`src/rtl/fifo_pkg.sv`:
```
// Shared async-FIFO helpers: parameter legality checks for the read-side
// stream adapter and the beat counter width derivation.
package fifo_pkg;

    function automatic bit is_pow2(input int value);
        return (value > 32'sd0) && ((value & (value - 32'sd1)) == 32'sd0);
    endfunction

    function automatic bit buf_depth_ok(input int depth);
        return is_pow2(depth) && (depth >= 32'sd2);
    endfunction

    function automatic bit burst_len_ok(input int burst_len);
        return burst_len >= 32'sd1;
    endfunction

    // A single-beat burst still needs a one-bit counter port.
    function automatic int beat_width(input int burst_len);
        return (burst_len > 32'sd1) ? $clog2(burst_len) : 32'sd1;
    endfunction

endpackage

```
`src/rtl/stream_buf.sv`:
```
// Register-array circular buffer with push/pop/flush and an occupancy count.
// Storage is cleared only by reset; flush just rewinds pointers and count.
module stream_buf #(
    parameter int  DATA_WIDTH = 4,
    parameter int  DEPTH      = 4,
    localparam int PTR_W      = $clog2(DEPTH),
    localparam int CNT_W      = PTR_W + 1
) (
    input  logic                  i_clk,
    input  logic                  i_rst,
    input  logic                  i_flush,
    input  logic                  i_push,
    input  logic [DATA_WIDTH-1:0] i_push_data,
    input  logic                  i_pop,
    output logic [DATA_WIDTH-1:0] o_rd_data,
    output logic [CNT_W-1:0]      o_count
);

    logic [DATA_WIDTH-1:0] r_mem [DEPTH];
    logic [PTR_W-1:0]      r_wr_ptr;
    logic [PTR_W-1:0]      r_rd_ptr;
    logic [CNT_W-1:0]      r_count;
    logic                  w_push;
    logic                  w_pop;

    assign w_push = i_push && !i_flush;
    assign w_pop  = i_pop && !i_flush && (r_count != {CNT_W{1'b0}});

    // Storage array: zeroed on reset, written at the write pointer on push.
    always_ff @(posedge i_clk) begin
        if (i_rst) begin
            for (int i = 0; i < DEPTH; i++) begin
                r_mem[i] <= {DATA_WIDTH{1'b0}};
            end
        end else if (w_push) begin
            r_mem[r_wr_ptr] <= i_push_data;
        end
    end

    // Pointers and occupancy; pointers wrap naturally since DEPTH is a power of two.
    always_ff @(posedge i_clk) begin
        if (i_rst || i_flush) begin
            r_wr_ptr <= {PTR_W{1'b0}};
            r_rd_ptr <= {PTR_W{1'b0}};
            r_count  <= {CNT_W{1'b0}};
        end else begin
            if (w_push) begin
                r_wr_ptr <= r_wr_ptr + 1'b1;
            end
            if (w_pop) begin
                r_rd_ptr <= r_rd_ptr + 1'b1;
            end
            case ({w_push, w_pop})
                2'b10:   r_count <= r_count + 1'b1;
                2'b01:   r_count <= r_count - 1'b1;
                default: r_count <= r_count;
            endcase
        end
    end

    assign o_rd_data = r_mem[r_rd_ptr];
    assign o_count   = r_count;

endmodule

```
`src/rtl/fifo_rd_stream.sv`:
```
// Read-side drain adapter: credit-limited FIFO reads feeding a small buffer,
// presented as a valid/ready stream with m_last framing every BURST_LEN beats.
module fifo_rd_stream
    import fifo_pkg::*;
#(
    parameter int DATA_WIDTH = 4,
    parameter int BUF_DEPTH  = 4,
    parameter int BURST_LEN  = 8
) (
    input  logic                             rd_clk,
    input  logic                             rd_rst,
    input  logic                             flush,
    input  logic                             fifo_empty,
    output logic                             fifo_rd_en,
    input  logic [DATA_WIDTH-1:0]            fifo_rd_data,
    output logic                             m_valid,
    input  logic                             m_ready,
    output logic [DATA_WIDTH-1:0]            m_data,
    output logic                             m_last,
    output logic [beat_width(BURST_LEN)-1:0] beat_cnt
);

    localparam int                CNT_W     = $clog2(BUF_DEPTH) + 1;
    localparam int                BEAT_W    = beat_width(BURST_LEN);
    localparam logic [CNT_W:0]    DEPTH_C   = (CNT_W + 1)'(BUF_DEPTH);
    localparam logic [BEAT_W-1:0] LAST_BEAT = BEAT_W'(BURST_LEN - 1);

    if (!buf_depth_ok(BUF_DEPTH) || !burst_len_ok(BURST_LEN)) begin : g_param_check
        $fatal(1, "fifo_rd_stream: illegal BUF_DEPTH or BURST_LEN");
    end

    logic [CNT_W-1:0]  w_count;
    logic [CNT_W:0]    w_credit_used;
    logic              w_credit_ok;
    logic              w_push;
    logic              w_pop;
    logic              r_inflight;
    logic [BEAT_W-1:0] r_beat;

    // A word already requested occupies a credit until it lands in the buffer.
    assign w_credit_used = {1'b0, w_count} + {{CNT_W{1'b0}}, r_inflight};
    assign w_credit_ok   = (w_credit_used < DEPTH_C);
    assign fifo_rd_en    = !rd_rst && !flush && !fifo_empty && w_credit_ok;

    assign w_push  = r_inflight && !flush;
    assign m_valid = (w_count != {CNT_W{1'b0}});
    assign w_pop   = m_valid && m_ready;

    stream_buf #(
        .DATA_WIDTH (DATA_WIDTH),
        .DEPTH      (BUF_DEPTH)
    ) u_buf (
        .i_clk       (rd_clk),
        .i_rst       (rd_rst),
        .i_flush     (flush),
        .i_push      (w_push),
        .i_push_data (fifo_rd_data),
        .i_pop       (w_pop),
        .o_rd_data   (m_data),
        .o_count     (w_count)
    );

    // In-flight tracking and beat position within the current burst.
    always_ff @(posedge rd_clk) begin
        if (rd_rst || flush) begin
            r_inflight <= 1'b0;
            r_beat     <= {BEAT_W{1'b0}};
        end else begin
            r_inflight <= fifo_rd_en;
            if (w_pop) begin
                r_beat <= (r_beat == LAST_BEAT) ? {BEAT_W{1'b0}} : r_beat + 1'b1;
            end
        end
    end

    assign m_last   = m_valid && (r_beat == LAST_BEAT);
    assign beat_cnt = r_beat;

endmodule

```
`config.mk`:
```
export PLATFORM = asap7
export DESIGN_NAME = fifo_rd_stream
export DESIGN_NICKNAME = d
export VERILOG_FILES = /design/src/rtl/fifo_pkg.sv /design/src/rtl/stream_buf.sv /design/src/rtl/fifo_rd_stream.sv
export SDC_FILE = /design/constraint.sdc
export NUM_CORES = 1
export LEC_CHECK = 0
export BUFFER_PORTS_ARGS = -buffer_cell BUFx2_ASAP7_75t_R
export CORE_MARGIN = 1.2
export CORE_UTILIZATION = 30
export CORNER = TC
export CTS_BUF_LIST = BUFx16f_ASAP7_75t_R
export CTS_CLUSTER_DIAMETER = 30
export DETAILED_ROUTE_END_ITERATION = 7
export SYNTH_ARGS = -nofsm -noshare
export SYNTH_HDL_FRONTEND = slang
export SYNTH_HIERARCHICAL = 1
export SYNTH_MINIMUM_KEEP_SIZE = 0
export SYNTH_SLANG_ARGS = --single-unit
```
`constraint.sdc`:
```
# times in ps, capacitances in fF
create_clock -name rd_clk -period 750 [get_ports rd_clk]
set_clock_uncertainty 5 [all_clocks]
set_input_delay 37.5 -clock rd_clk [delete_from_list [all_inputs] [get_ports rd_clk]]
set_output_delay 37.5 -clock rd_clk [all_outputs]
set_load 1 [all_outputs]
```
==> flow_summary.json, run 1 <==
{
  "timing.hold.ws_ps": 20.1,
  "criticalPathCategory": "reg -> reg",
  "grtUsageTotal_pct": 4.02,
  "worstRegToRegCells": 6,
  "routed_via_density": 5.64,
  "grt_overflow_total": 0,
  "slew_headroom_pct": 56.6,
  "crit_path_max_fo": 9,
  "crit_path_setup_slack_layout_ps": 444,
  "sum_of_internal_switching_and_leakage_power_mw": 0.120,
  "routed_wirelength_um": 357,
  "wl_per_cell_um": 1.44,
  "postSynthCellCount": 168,
  "yosys_warnings": 33,
  "io_pins": 19,
  "crit_required_ps": 771,
  "dp_worst_setup_slack_ps": 444,
  "dpl.cell_count": 240,
  "starting_utilization_of_the_core_area_pct": 30.7,
  "clkLatencyLatePin_ps": 39,
  "synth_top_area_cells": "DFFHQNx1_ASAP7_75t_R (39%), OAI21x1_ASAP7_75t_R (5.4%), INVx1_ASAP7_75t_R (5.0%)",
  "netlist-cell-type-count": 30,
  "cts.repair_timing.setup_buffer_count": 0,
  "holdCritPathClass": "in -> reg",
  "min_period_over_period_pct": 40.7,
  "drt_first_iter_violations": 40,
  "layout-drive-gt1-share_pct": 32.3,
  "rsz0062_at_grt": "false",
  "grt_start_max_net_pins": 18,
  "top_family_by_delay_on_critical_path": "flip-flops",
  "via_count_of_the_first_global_routing_pass": 1305,
  "path_buf_inv": 2,
  "cts_resized": 0,
  "final_core_util_pct": 36.4,
  "finalCriticalPeriod_ps": 306,
  "clock-root-buffer": "BUFx16f_ASAP7_75t_R",
  "run_status": "finished, final reports clean",
  "synth_top_area_share_pct": 38.8,
  "insertedDiodeCount": 0,
  "drt_first_pass_iters": 4,
  "min_delay_path_depth": 2,
  "power_density_over_the_cells_nw_per_um2": 4640,
  "power.static_leakage_nw": 24.7,
  "floorplan.core_area_um2": 71.0,
  "drt_drc": 0,
  "critPathCaptureType": "flop",
  "wire_length_of_the_first_global_routing_pass_um": 604,
  "drv_cap": 0,
  "finish.instance_area_um2": 25.8,
  "fmax_ghz": 3.27,
  "portBuffers": 18,
  "gp_congestion": 0.520,
  "async_flop_share_pct": 0,
  "area_delta_synth_final_pct": 18.6,
  "critical_path_cell_count": 6,
  "crit_path_max_delay_cell_type": "DFFHQNx1_ASAP7_75t_R",
  "fp.dieArea_um2": 119,
  "clk_pin_slew_worst_paths_ps": 9,
  "syn-mean-instance-area_um2": 0.130,
  "place_area_um2": 24.1,
  "die_width_um": 10.9,
  "cp_cell_sequence": "INVx1, OA31x2, INVx1, OR3x1, XOR2x2, AND2x2",
  "clockBufferDepth": 2,
  "crit_path_max_incr_delay_ps": 66,
  "vias": 1398,
  "die_height_um": 10.9,
  "cts_buffers": 5,
  "netlist_area_um2": 21.8,
  "layout_net_count": 194,
  "place_hpwl_um": 254,
  "cts-hold-fix-buffers": 0,
  "final_cell_count_no_fill": 248,
  "proportion_of_synthesized_chip_area_in_sequential_cells_pct": 38.8,
  "final_max_slew_viol_count": 0,
  "ctsHtreeMaxLevel": 2,
  "synth_fp_nets": 177,
  "ant_nets": 0,
  "cts_tree": "done",
  "number_of_rows_in_the_core_area": 31,
  "power.ir.vdd_worst_v": 0.00130,
  "ys_ff_latch": 29,
  "clock_sinks": 29,
  "worstMarginPinSlew_ps": 139,
  "fin_setup_tns_ps": 0,
  "yosys_most_used_dff": "DFFHQNx1_ASAP7_75t_R",
  "finalHoldViolations": 0,
  "setup_viol_count_final": 0,
  "critPathArrivalTime_ps": 327,
  "synth_largest_area_cell": "DFFHQNx1_ASAP7_75t_R",
  "cpMostUsedCell": "INVx1_ASAP7_75t_R",
  "startpoint_type": "flop"
}
==> final cells by class <==
cell class / count / area [um^2]
Clock inverter: 3 / 0.175
Tap cell: 62 / 1.81
Inverter: 28 / 1.34
Clock buffer: 5 / 1.60
Sequential cell: 29 / 8.46
Multi-Input combinational cell: 103 / 11.1
Fill cell: 355 / 45.1
Timing Repair Buffer: 18 / 1.31
==> layout by cell type, fill, tap and decap left out, types with 2 or more instances in the layout <==
master                instances
DFFHQNx1_ASAP7_75t_R         29
INVx1_ASAP7_75t_R            26
BUFx2_ASAP7_75t_R            18
NOR2x1_ASAP7_75t_R           10
AO21x1_ASAP7_75t_R           10
OA21x2_ASAP7_75t_R           10
OAI21x1_ASAP7_75t_R          10
NAND2x1_ASAP7_75t_R           8
AND3x1_ASAP7_75t_R            7
OA211x2_ASAP7_75t_R           7
OR3x1_ASAP7_75t_R             5
BUFx16f_ASAP7_75t_R           5
NOR3x1_ASAP7_75t_R            5
OR4x1_ASAP7_75t_R             5
AND2x2_ASAP7_75t_R            4
AO21x2_ASAP7_75t_R            4
AO22x1_ASAP7_75t_R            4
XNOR2x2_ASAP7_75t_R           3
INVx2_ASAP7_75t_R             2
AND4x1_ASAP7_75t_R            2
AND5x1_ASAP7_75t_R            2
OR5x1_ASAP7_75t_R             2
==> cells in the mapped netlist (2+ instances only) <==
library cell and count:
AND2x2_ASAP7_75t_R 4, AND3x1_ASAP7_75t_R 7, AND4x1_ASAP7_75t_R 2, AND5x1_ASAP7_75t_R 2
AO21x1_ASAP7_75t_R 10, AO21x2_ASAP7_75t_R 4, AO22x1_ASAP7_75t_R 4, BUFx2_ASAP7_75t_R 4
BUFx6f_ASAP7_75t_R 3, DFFHQNx1_ASAP7_75t_R 29, INVx1_ASAP7_75t_R 25, NAND2x1_ASAP7_75t_R 8
NOR2x1_ASAP7_75t_R 10, NOR3x1_ASAP7_75t_R 5, OA211x2_ASAP7_75t_R 7, OA21x2_ASAP7_75t_R 10
OAI21x1_ASAP7_75t_R 10, OR3x1_ASAP7_75t_R 5, OR4x1_ASAP7_75t_R 5, OR5x1_ASAP7_75t_R 2
XNOR2x2_ASAP7_75t_R 3
==> per-layer routing <==
layer | vias up | track usage [%] | wire [um]
M7 | - | 0 | 0
M6 | 0 | 0 | 0
M5 | 0 | 1.92 | 13
M4 | 11 | 2.31 | 33
M3 | 54 | 6.37 | 145
M2 | 726 | 9.38 | 164
M1 | 607 | - | -
==> where the power goes <==
part	total [mW]	switching, mW	internal (mW)
Clock	0.0683	0.0214	0.0470
Sequential	0.0470	0.000215	0.0467
Combinational	0.00471	0.00295	0.00174
Total	0.120	0.0245	0.0954
==> logic make-up (layout without fill, tap and decap cells) <==
| family | count (synthesis) | after routing | share of synthesized area, % |
|---|---|---|---|
| buffers and inverters | 36 | 54 | 10.0 |
| DFF | 29 | 29 | 38.8 |
| and+or+nand+nor | 52 | 52 | 24.6 |
| AOI/OAI and AO/OA | 47 | 47 | 23.6 |
| xor gates and xnor gates | 4 | 4 | 2.95 |
==> final timing paths <==
path,startpoint,endpoint,slack (ps)
setup / recovery,u_buf/o_count[0],u_buf/r_rd_ptr[0],444
hold reg to reg,u_buf/r_mem[3][3],u_buf/r_mem[3][3],46
hold / removal,fifo_rd_data[2],u_buf/r_mem[1][2],20
setup reg to reg,u_buf/o_count[0],u_buf/r_rd_ptr[0],444
==> sequential cells by signal (all words and copies together), names as in the netlist, named ones only <==
signal,count
r_inflight,1
u_buf/r_mem,16
beat_cnt,3
u_buf/o_count,3
u_buf/r_wr_ptr,2
u_buf/r_rd_ptr,2
No activity file was read; power rests on OpenSTA's default activity.
==> run 2, diff against run 1 <==
==> constraint.sdc (replaced) <==
# times in ps, capacitances in fF
create_clock -name rd_clk -period 260 [get_ports rd_clk]
set_clock_uncertainty 5 [all_clocks]
set_input_delay 13 -clock rd_clk [delete_from_list [all_inputs] [get_ports rd_clk]]
set_output_delay 13 -clock rd_clk [all_outputs]
set_load 1 [all_outputs]
==> run 2 against run 1 <==
  * Sequential power increased to 2.9 times the previous value
  * Die area unchanged
  * Flip-flop and latch count did not move
  * Worst hold slack lost 8.7 ps
  * Highest routed layer unchanged
  * Final cell count increased by 4.8%
  * Cell area up 4.2%
  * Largest power group unchanged
  * Via count rose by 4.5%
  * Non-clock buffer count grew 12
  * Global-route usage hardly changed
  * Routed wire length grew 2.2%
  * Maximum frequency rose by 25%
==> flow_summary.json, run 2 (synthesis results as in run 1) <==
{
  "startpoint_type": "flop",
  "top_register": "u_buf/r_mem",
  "clockBufferDepth": 2,
  "area_delta_synth_final_pct": 23.6,
  "finalHoldViolations": 0,
  "vias": 1461,
  "place_hpwl_um": 277,
  "die_width_um": 10.9,
  "final_max_slew_viol_count": 0,
  "fin_setup_tns_ps": 0,
  "grt_overflow_total": 0,
  "floorplan.core_area_um2": 71.0,
  "crit_path_setup_slack_layout_ps": 15.8,
  "min_period_over_period_pct": 93.9,
  "rsz0062_at_grt": "false",
  "number_of_rows_in_the_core_area": 31,
  "ant_nets": 0,
  "routed_via_density": 5.62,
  "largest_register_ff_count": 16,
  "crit_path_max_fo": 5,
  "worstRegToRegCells": 6,
  "io_pins": 19,
  "worstMarginPinSlew_ps": 87.7,
  "finalCriticalPeriod_ps": 244,
  "critPathCaptureType": "flop",
  "drt_first_iter_violations": 30,
  "layout-drive-gt1-share_pct": 38.4,
  "grtUsageTotal_pct": 3.97,
  "mostFrequentLayoutCell": "DFFHQNx1_ASAP7_75t_R",
  "starting_utilization_of_the_core_area_pct": 30.7,
  "clock_sinks": 29,
  "drt_first_pass_iters": 2,
  "slew_headroom_pct": 72.6,
  "criticalPathCategory": "reg -> reg",
  "power.static_leakage_nw": 26.8,
  "run_status": "finished, final reports clean",
  "power.ir.vdd_worst_v": 0.00408,
  "crit_required_ps": 281,
  "insertedDiodeCount": 0,
  "most-common-layout-cells": "DFFHQNx1_ASAP7_75t_R (29), INVx1_ASAP7_75t_R (22), BUFx2_ASAP7_75t_R (22)",
  "portBuffers": 18,
  "clkLatencyLatePin_ps": 40,
  "clk_pin_slew_worst_paths_ps": 10,
  "sum_of_internal_switching_and_leakage_power_mw": 0.349,
  "min_delay_path_depth": 3,
  "grt_start_max_net_pins": 17,
  "fmax_ghz": 4.10,
  "clock-root-buffer": "BUFx16f_ASAP7_75t_R",
  "setup_viol_count_final": 0,
  "wl_per_cell_um": 1.40,
  "power_density_over_the_cells_nw_per_um2": 13000,
  "final_core_util_pct": 37.9,
  "via_count_of_the_first_global_routing_pass": 1340,
  "ctsHtreeMaxLevel": 2,
  "dp_worst_setup_slack_ps": -3.97,
  "cts_resized": 0,
  "fp.dieArea_um2": 119,
  "holdCritPathClass": "in -> reg",
  "gp_congestion": 0.524,
  "timing.hold.ws_ps": 11.3,
  "die_height_um": 10.9,
  "layout_net_count": 206,
  "drt_drc": 0,
  "cts_buffers": 5,
  "cts_tree": "done",
  "critPathArrivalTime_ps": 265,
  "drv_cap": 0,
  "routed_wirelength_um": 365,
  "wire_length_of_the_first_global_routing_pass_um": 620
}
## run 2: power by group
group / switching (mW) / internal [mW]
sequential: 0.000566 / 0.135
clock: 0.0622 / 0.136
combinational: 0.00908 / 0.00640
## run 2: layout make-up
type,count,area [um^2]
fill,350,44.0
multi-input combinational,103,11.1
sequential,29,8.46
timing repair buffer,30,2.30
tap,62,1.81
clock buffer,5,1.60
inverter,28,1.41
clock inverter,3,0.204
## run 2: worst max-delay path, cell delays in order (launching register included)
cell	delay [ps]
DFFHQNx1_ASAP7_75t_R	56
INVx2_ASAP7_75t_R	18
OA31x2_ASAP7_75t_R	41
INVx4_ASAP7_75t_R	10
OR3x1_ASAP7_75t_R	39
XOR2x2_ASAP7_75t_R	40
AND2x2_ASAP7_75t_R	19
## run 2: final timing paths
path / start / to / slack, ps
max: u_buf/o_count[1] / u_buf/r_rd_ptr[0] / 16
max reg2reg: u_buf/o_count[1] / u_buf/r_rd_ptr[0] / 16
min reg2reg: u_buf/r_mem[3][1] / u_buf/r_mem[3][1] / 47
min: fifo_empty / r_inflight / 11
## run 2: routing by layer
layer	up-vias	GRT usage (%)	wire length, um
M7	-	0	0
M1	631	-	-
M5	0	1.30	10
M6	0	0	0
M3	53	7.00	159
M2	765	9.19	167
M4	12	2.05	27
## run 2: timing repair
action | 4_1_cts | 5_1_grt
setup buffers | 1 | 0
setup endpoints to repair | 2 | 0
hold endpoints to repair | 12 | 0
hold buffers | 4 | 0
## run 2: through the flow
stage | cell area (um^2) | std cells
global route | 26.9 | 260
global placement | 24.7 | 247
detailed placement | 24.7 | 247
finish | 26.9 | 260
floorplan | 21.9 | 168
CTS | 26.9 | 260
==> run 3, diff against run 2 <==
--- a/config.mk
+++ b/config.mk
@@ -12,8 +12,7 @@
 export CTS_BUF_LIST = BUFx16f_ASAP7_75t_R
 export CTS_CLUSTER_DIAMETER = 30
 export DETAILED_ROUTE_END_ITERATION = 7
+export PLACE_DENSITY = 0.49
 export SYNTH_ARGS = -nofsm -noshare
 export SYNTH_HDL_FRONTEND = slang
-export SYNTH_HIERARCHICAL = 1
-export SYNTH_MINIMUM_KEEP_SIZE = 0
 export SYNTH_SLANG_ARGS = --single-unit
==> run 3 against run 2 <==
  * Worst hold slack worse by 3.9 ps
  * Clock-buffer cell count unchanged
  * Maximum frequency about the same
  * First-iteration DRC count is 10% higher
  * Via count rose by 5.5%
  * Routed wire length increased by 14%
  * Critical path depth decreased by 2
  * Global-route usage is 0.47 points higher
  * Final cell count increased by 1.9%
  * Utilization fell by 0.61 points
  * Sequential power barely moved
  * Critical path type is now reg -> out
==> flow_summary.json, run 3 <==
{
  "crit_path_setup_slack_layout_ps": 15.9,
  "cts-hold-fix-buffers": 1,
  "top_family_by_delay_on_critical_path": "simple AND/OR/NAND/NOR gates",
  "syn-mean-instance-area_um2": 0.125,
  "clock_sinks": 29,
  "crit_path_max_incr_delay_ps": 73,
  "synth_largest_area_cell": "DFFHQNx1_ASAP7_75t_R",
  "routed_via_density": 5.82,
  "ys_ff_latch": 29,
  "rsz0062_at_grt": "false",
  "clkLatencyLatePin_ps": 40,
  "netlist_area_um2": 22.8,
  "vias": 1541,
  "insertedDiodeCount": 0,
  "drt_first_iter_violations": 33,
  "post_synth_most_frequent_cells": "DFFHQNx1_ASAP7_75t_R (29), INVx1_ASAP7_75t_R (20), NOR2x1_ASAP7_75t_R (20)",
  "via_count_of_the_first_global_routing_pass": 1488,
  "finalCriticalPeriod_ps": 244,
  "synth_fp_nets": 192,
  "cts.repair_timing.setup_buffer_count": 0,
  "drt_first_pass_iters": 3,
  "proportion_of_synthesized_chip_area_in_sequential_cells_pct": 37.1,
  "netlist-cell-type-count": 27,
  "yosys_most_used_dff": "DFFHQNx1_ASAP7_75t_R",
  "worstMarginPinSlew_ps": 95.6,
  "drt_drc": 0,
  "wire_length_on_m2_um": 185,
  "global_route.peak_usage_layer": "M2",
  "floorplan.core_area_um2": 72.3,
  "io_pins": 19,
  "power.ir.vdd_worst_v": 0.00320,
  "dpl.cell_count": 257,
  "criticalPathCategory": "reg -> out",
  "finalHoldViolations": 0,
  "slew_headroom_pct": 70.1,
  "crit_path_max_delay_cell_type": "DFFHQNx1_ASAP7_75t_R",
  "power.static_leakage_nw": 26.5,
  "clockBufferDepth": 2,
  "clock-root-buffer": "BUFx16f_ASAP7_75t_R",
  "layout-drive-gt1-share_pct": 33.0,
  "crit_required_ps": 242,
  "layout_net_count": 212,
  "starting_utilization_of_the_core_area_pct": 31.5,
  "fp.dieArea_um2": 124,
  "yosys_warnings": 1,
  "m4WireLength_um": 28,
  "crit_path_max_fo": 7,
  "wl_per_cell_um": 1.57,
  "area_delta_synth_final_pct": 18.5,
  "top_register": "u_buf.r_mem",
  "ctsHtreeMaxLevel": 2,
  "critPathArrivalTime_ps": 226,
  "m3RoutedLength_um": 191,
  "grt_overflow_total": 0,
  "cts_resized": 0,
  "synth_top_area_cells": "DFFHQNx1_ASAP7_75t_R (37%), NOR2x1_ASAP7_75t_R (7.7%), AND4x1_ASAP7_75t_R (6.7%)",
  "dp_worst_setup_slack_ps": 45.3,
  "synth_top_area_share_pct": 37.1,
  "globalRoutem3Util_pct": 8.09,
  "most_common_cell_in_the_synthesized_netlist": "DFFHQNx1_ASAP7_75t_R",
  "setup_viol_count_final": 0,
  "grt_start_max_net_pins": 17,
  "ant_nets": 0,
  "place_hpwl_um": 314,
  "routed_wirelength_um": 417,
  "largest_register_ff_count": 16,
  "postSynthCellCount": 183,
  "portBuffers": 18,
  "critPathCaptureType": "output port",
  "die_width_um": 11.1,
  "global_route.usage.m2_pct": 9.60,
  "fin_setup_tns_ps": 0,
  "run_status": "finished, final reports clean",
  "startpoint_type": "flop",
  "grtUsageTotal_pct": 4.44,
  "cp_cell_sequence": "AND3x4, OR4x1, INVx1, BUFx2",
  "wire_length_of_the_first_global_routing_pass_um": 687,
  "final_cell_count_no_fill": 265,
  "power_density_over_the_cells_nw_per_um2": 13000,
  "drv_cap": 0,
  "min_period_over_period_pct": 93.9,
  "cts_tree": "done",
  "gp_congestion": 0.545,
  "final_max_slew_viol_count": 0,
  "grt.m4_usage_pct": 2.21,
  "mostFrequentLayoutCell": "DFFHQNx1_ASAP7_75t_R",
  "number_of_rows_in_the_core_area": 31,
  "fmax_ghz": 4.10,
  "holdCritPathClass": "in -> reg",
  "path_buf_inv": 2,
  "most-common-layout-cells": "DFFHQNx1_ASAP7_75t_R (29), INVx1_ASAP7_75t_R (21), NOR2x1_ASAP7_75t_R (20)",
  "async_flop_share_pct": 0,
  "timing.hold.ws_ps": 7.44,
  "clk_pin_slew_worst_paths_ps": 9,
  "die_height_um": 11.1,
  "cts_buffers": 5
}
==> run 3: changes by cell type in the layout (fill, tap and decap cells not counted), moves of 4 or more <==
cell | before | now
AO21x1_ASAP7_75t_R | 10 | 14
AO21x2_ASAP7_75t_R | 4 | 15
OA21x2_ASAP7_75t_R | 10 | 2
NOR2x1_ASAP7_75t_R | 10 | 20
AO22x1_ASAP7_75t_R | 4 | 0
NOR3x1_ASAP7_75t_R | 5 | 1
AND4x1_ASAP7_75t_R | 2 | 15
OAI21x1_ASAP7_75t_R | 10 | 1
==> run 3: worst paths after layout <==
kind                                  startpoint         end  slack, ps  depth (start not counted)
worst min-delay path                  fifo_empty  r_inflight          7                          4
worst max-delay path            u_buf.o_count[1]      m_last         16                          4
worst max register to register  u_buf.o_count[1]        flop         46                          4
worst min register to register  u_buf.o_count[2]  r_inflight         62                          1
==> run 3: power breakdown <==
group	total [mW]	internal [mW]	switching, mW
combinational	0.0205	0.00859	0.0119
clock	0.194	0.134	0.0597
sequential	0.137	0.136	0.00117
total	0.351	0.278	0.0728
==> run 3: final cells by class <==
| cell class | count | area (um^2) |
|---|---|---|
| Fill cell | 385 | 45.3 |
| Multi-Input combinational cell | 120 | 12.1 |
| Sequential cell | 29 | 8.46 |
| Timing Repair Buffer | 26 | 2.00 |
| Tap cell | 62 | 1.81 |
| Clock buffer | 5 | 1.60 |
| Inverter | 21 | 0.962 |
| Clock inverter | 2 | 0.102 |
==> run 3: routing by layer <==
layer  vias to the layer above  part of all wire (%)
M7                           -                     0
M2                         813                    44
M5                           0                   2.9
M6                           0                     0
M4                          13                   6.7
M1                         669                     -
M3                          46                    46
==> run 3: worst reg2reg max path, stage delays in order (launching register included) <==
cell and delay, ps:
DFFHQNx1_ASAP7_75t_R 73, AND3x4_ASAP7_75t_R 46, INVx4_ASAP7_75t_R 14, AND5x1_ASAP7_75t_R 42, AO21x2_ASAP7_75t_R 20
==> run 3: cell families (layout without fill, tap and decap cells) <==
group,Yosys count,count (layout),share of synthesized area (%)
xor gates and xnor gates,2,2,1.41
and+or+nand+nor,78,78,33.8
buffers and inverters,34,54,9.92
AOI/OAI and AO/OA,40,40,17.7
DFF,29,29,37.1
==> run 3: through the flow <==
| stage | util [%] | area [um^2] | total power [mW] |
|---|---|---|---|
| floorplan | - | 22.8 | 0.155 |
| global placement | 34.9 | 25.2 | 0.160 |
| detailed placement | 34.9 | 25.2 | 0.160 |
| CTS | 37.3 | 27.0 | 0.353 |
| global route | 37.3 | 27.0 | 0.359 |
| finish | 37.3 | 27.0 | 0.351 |
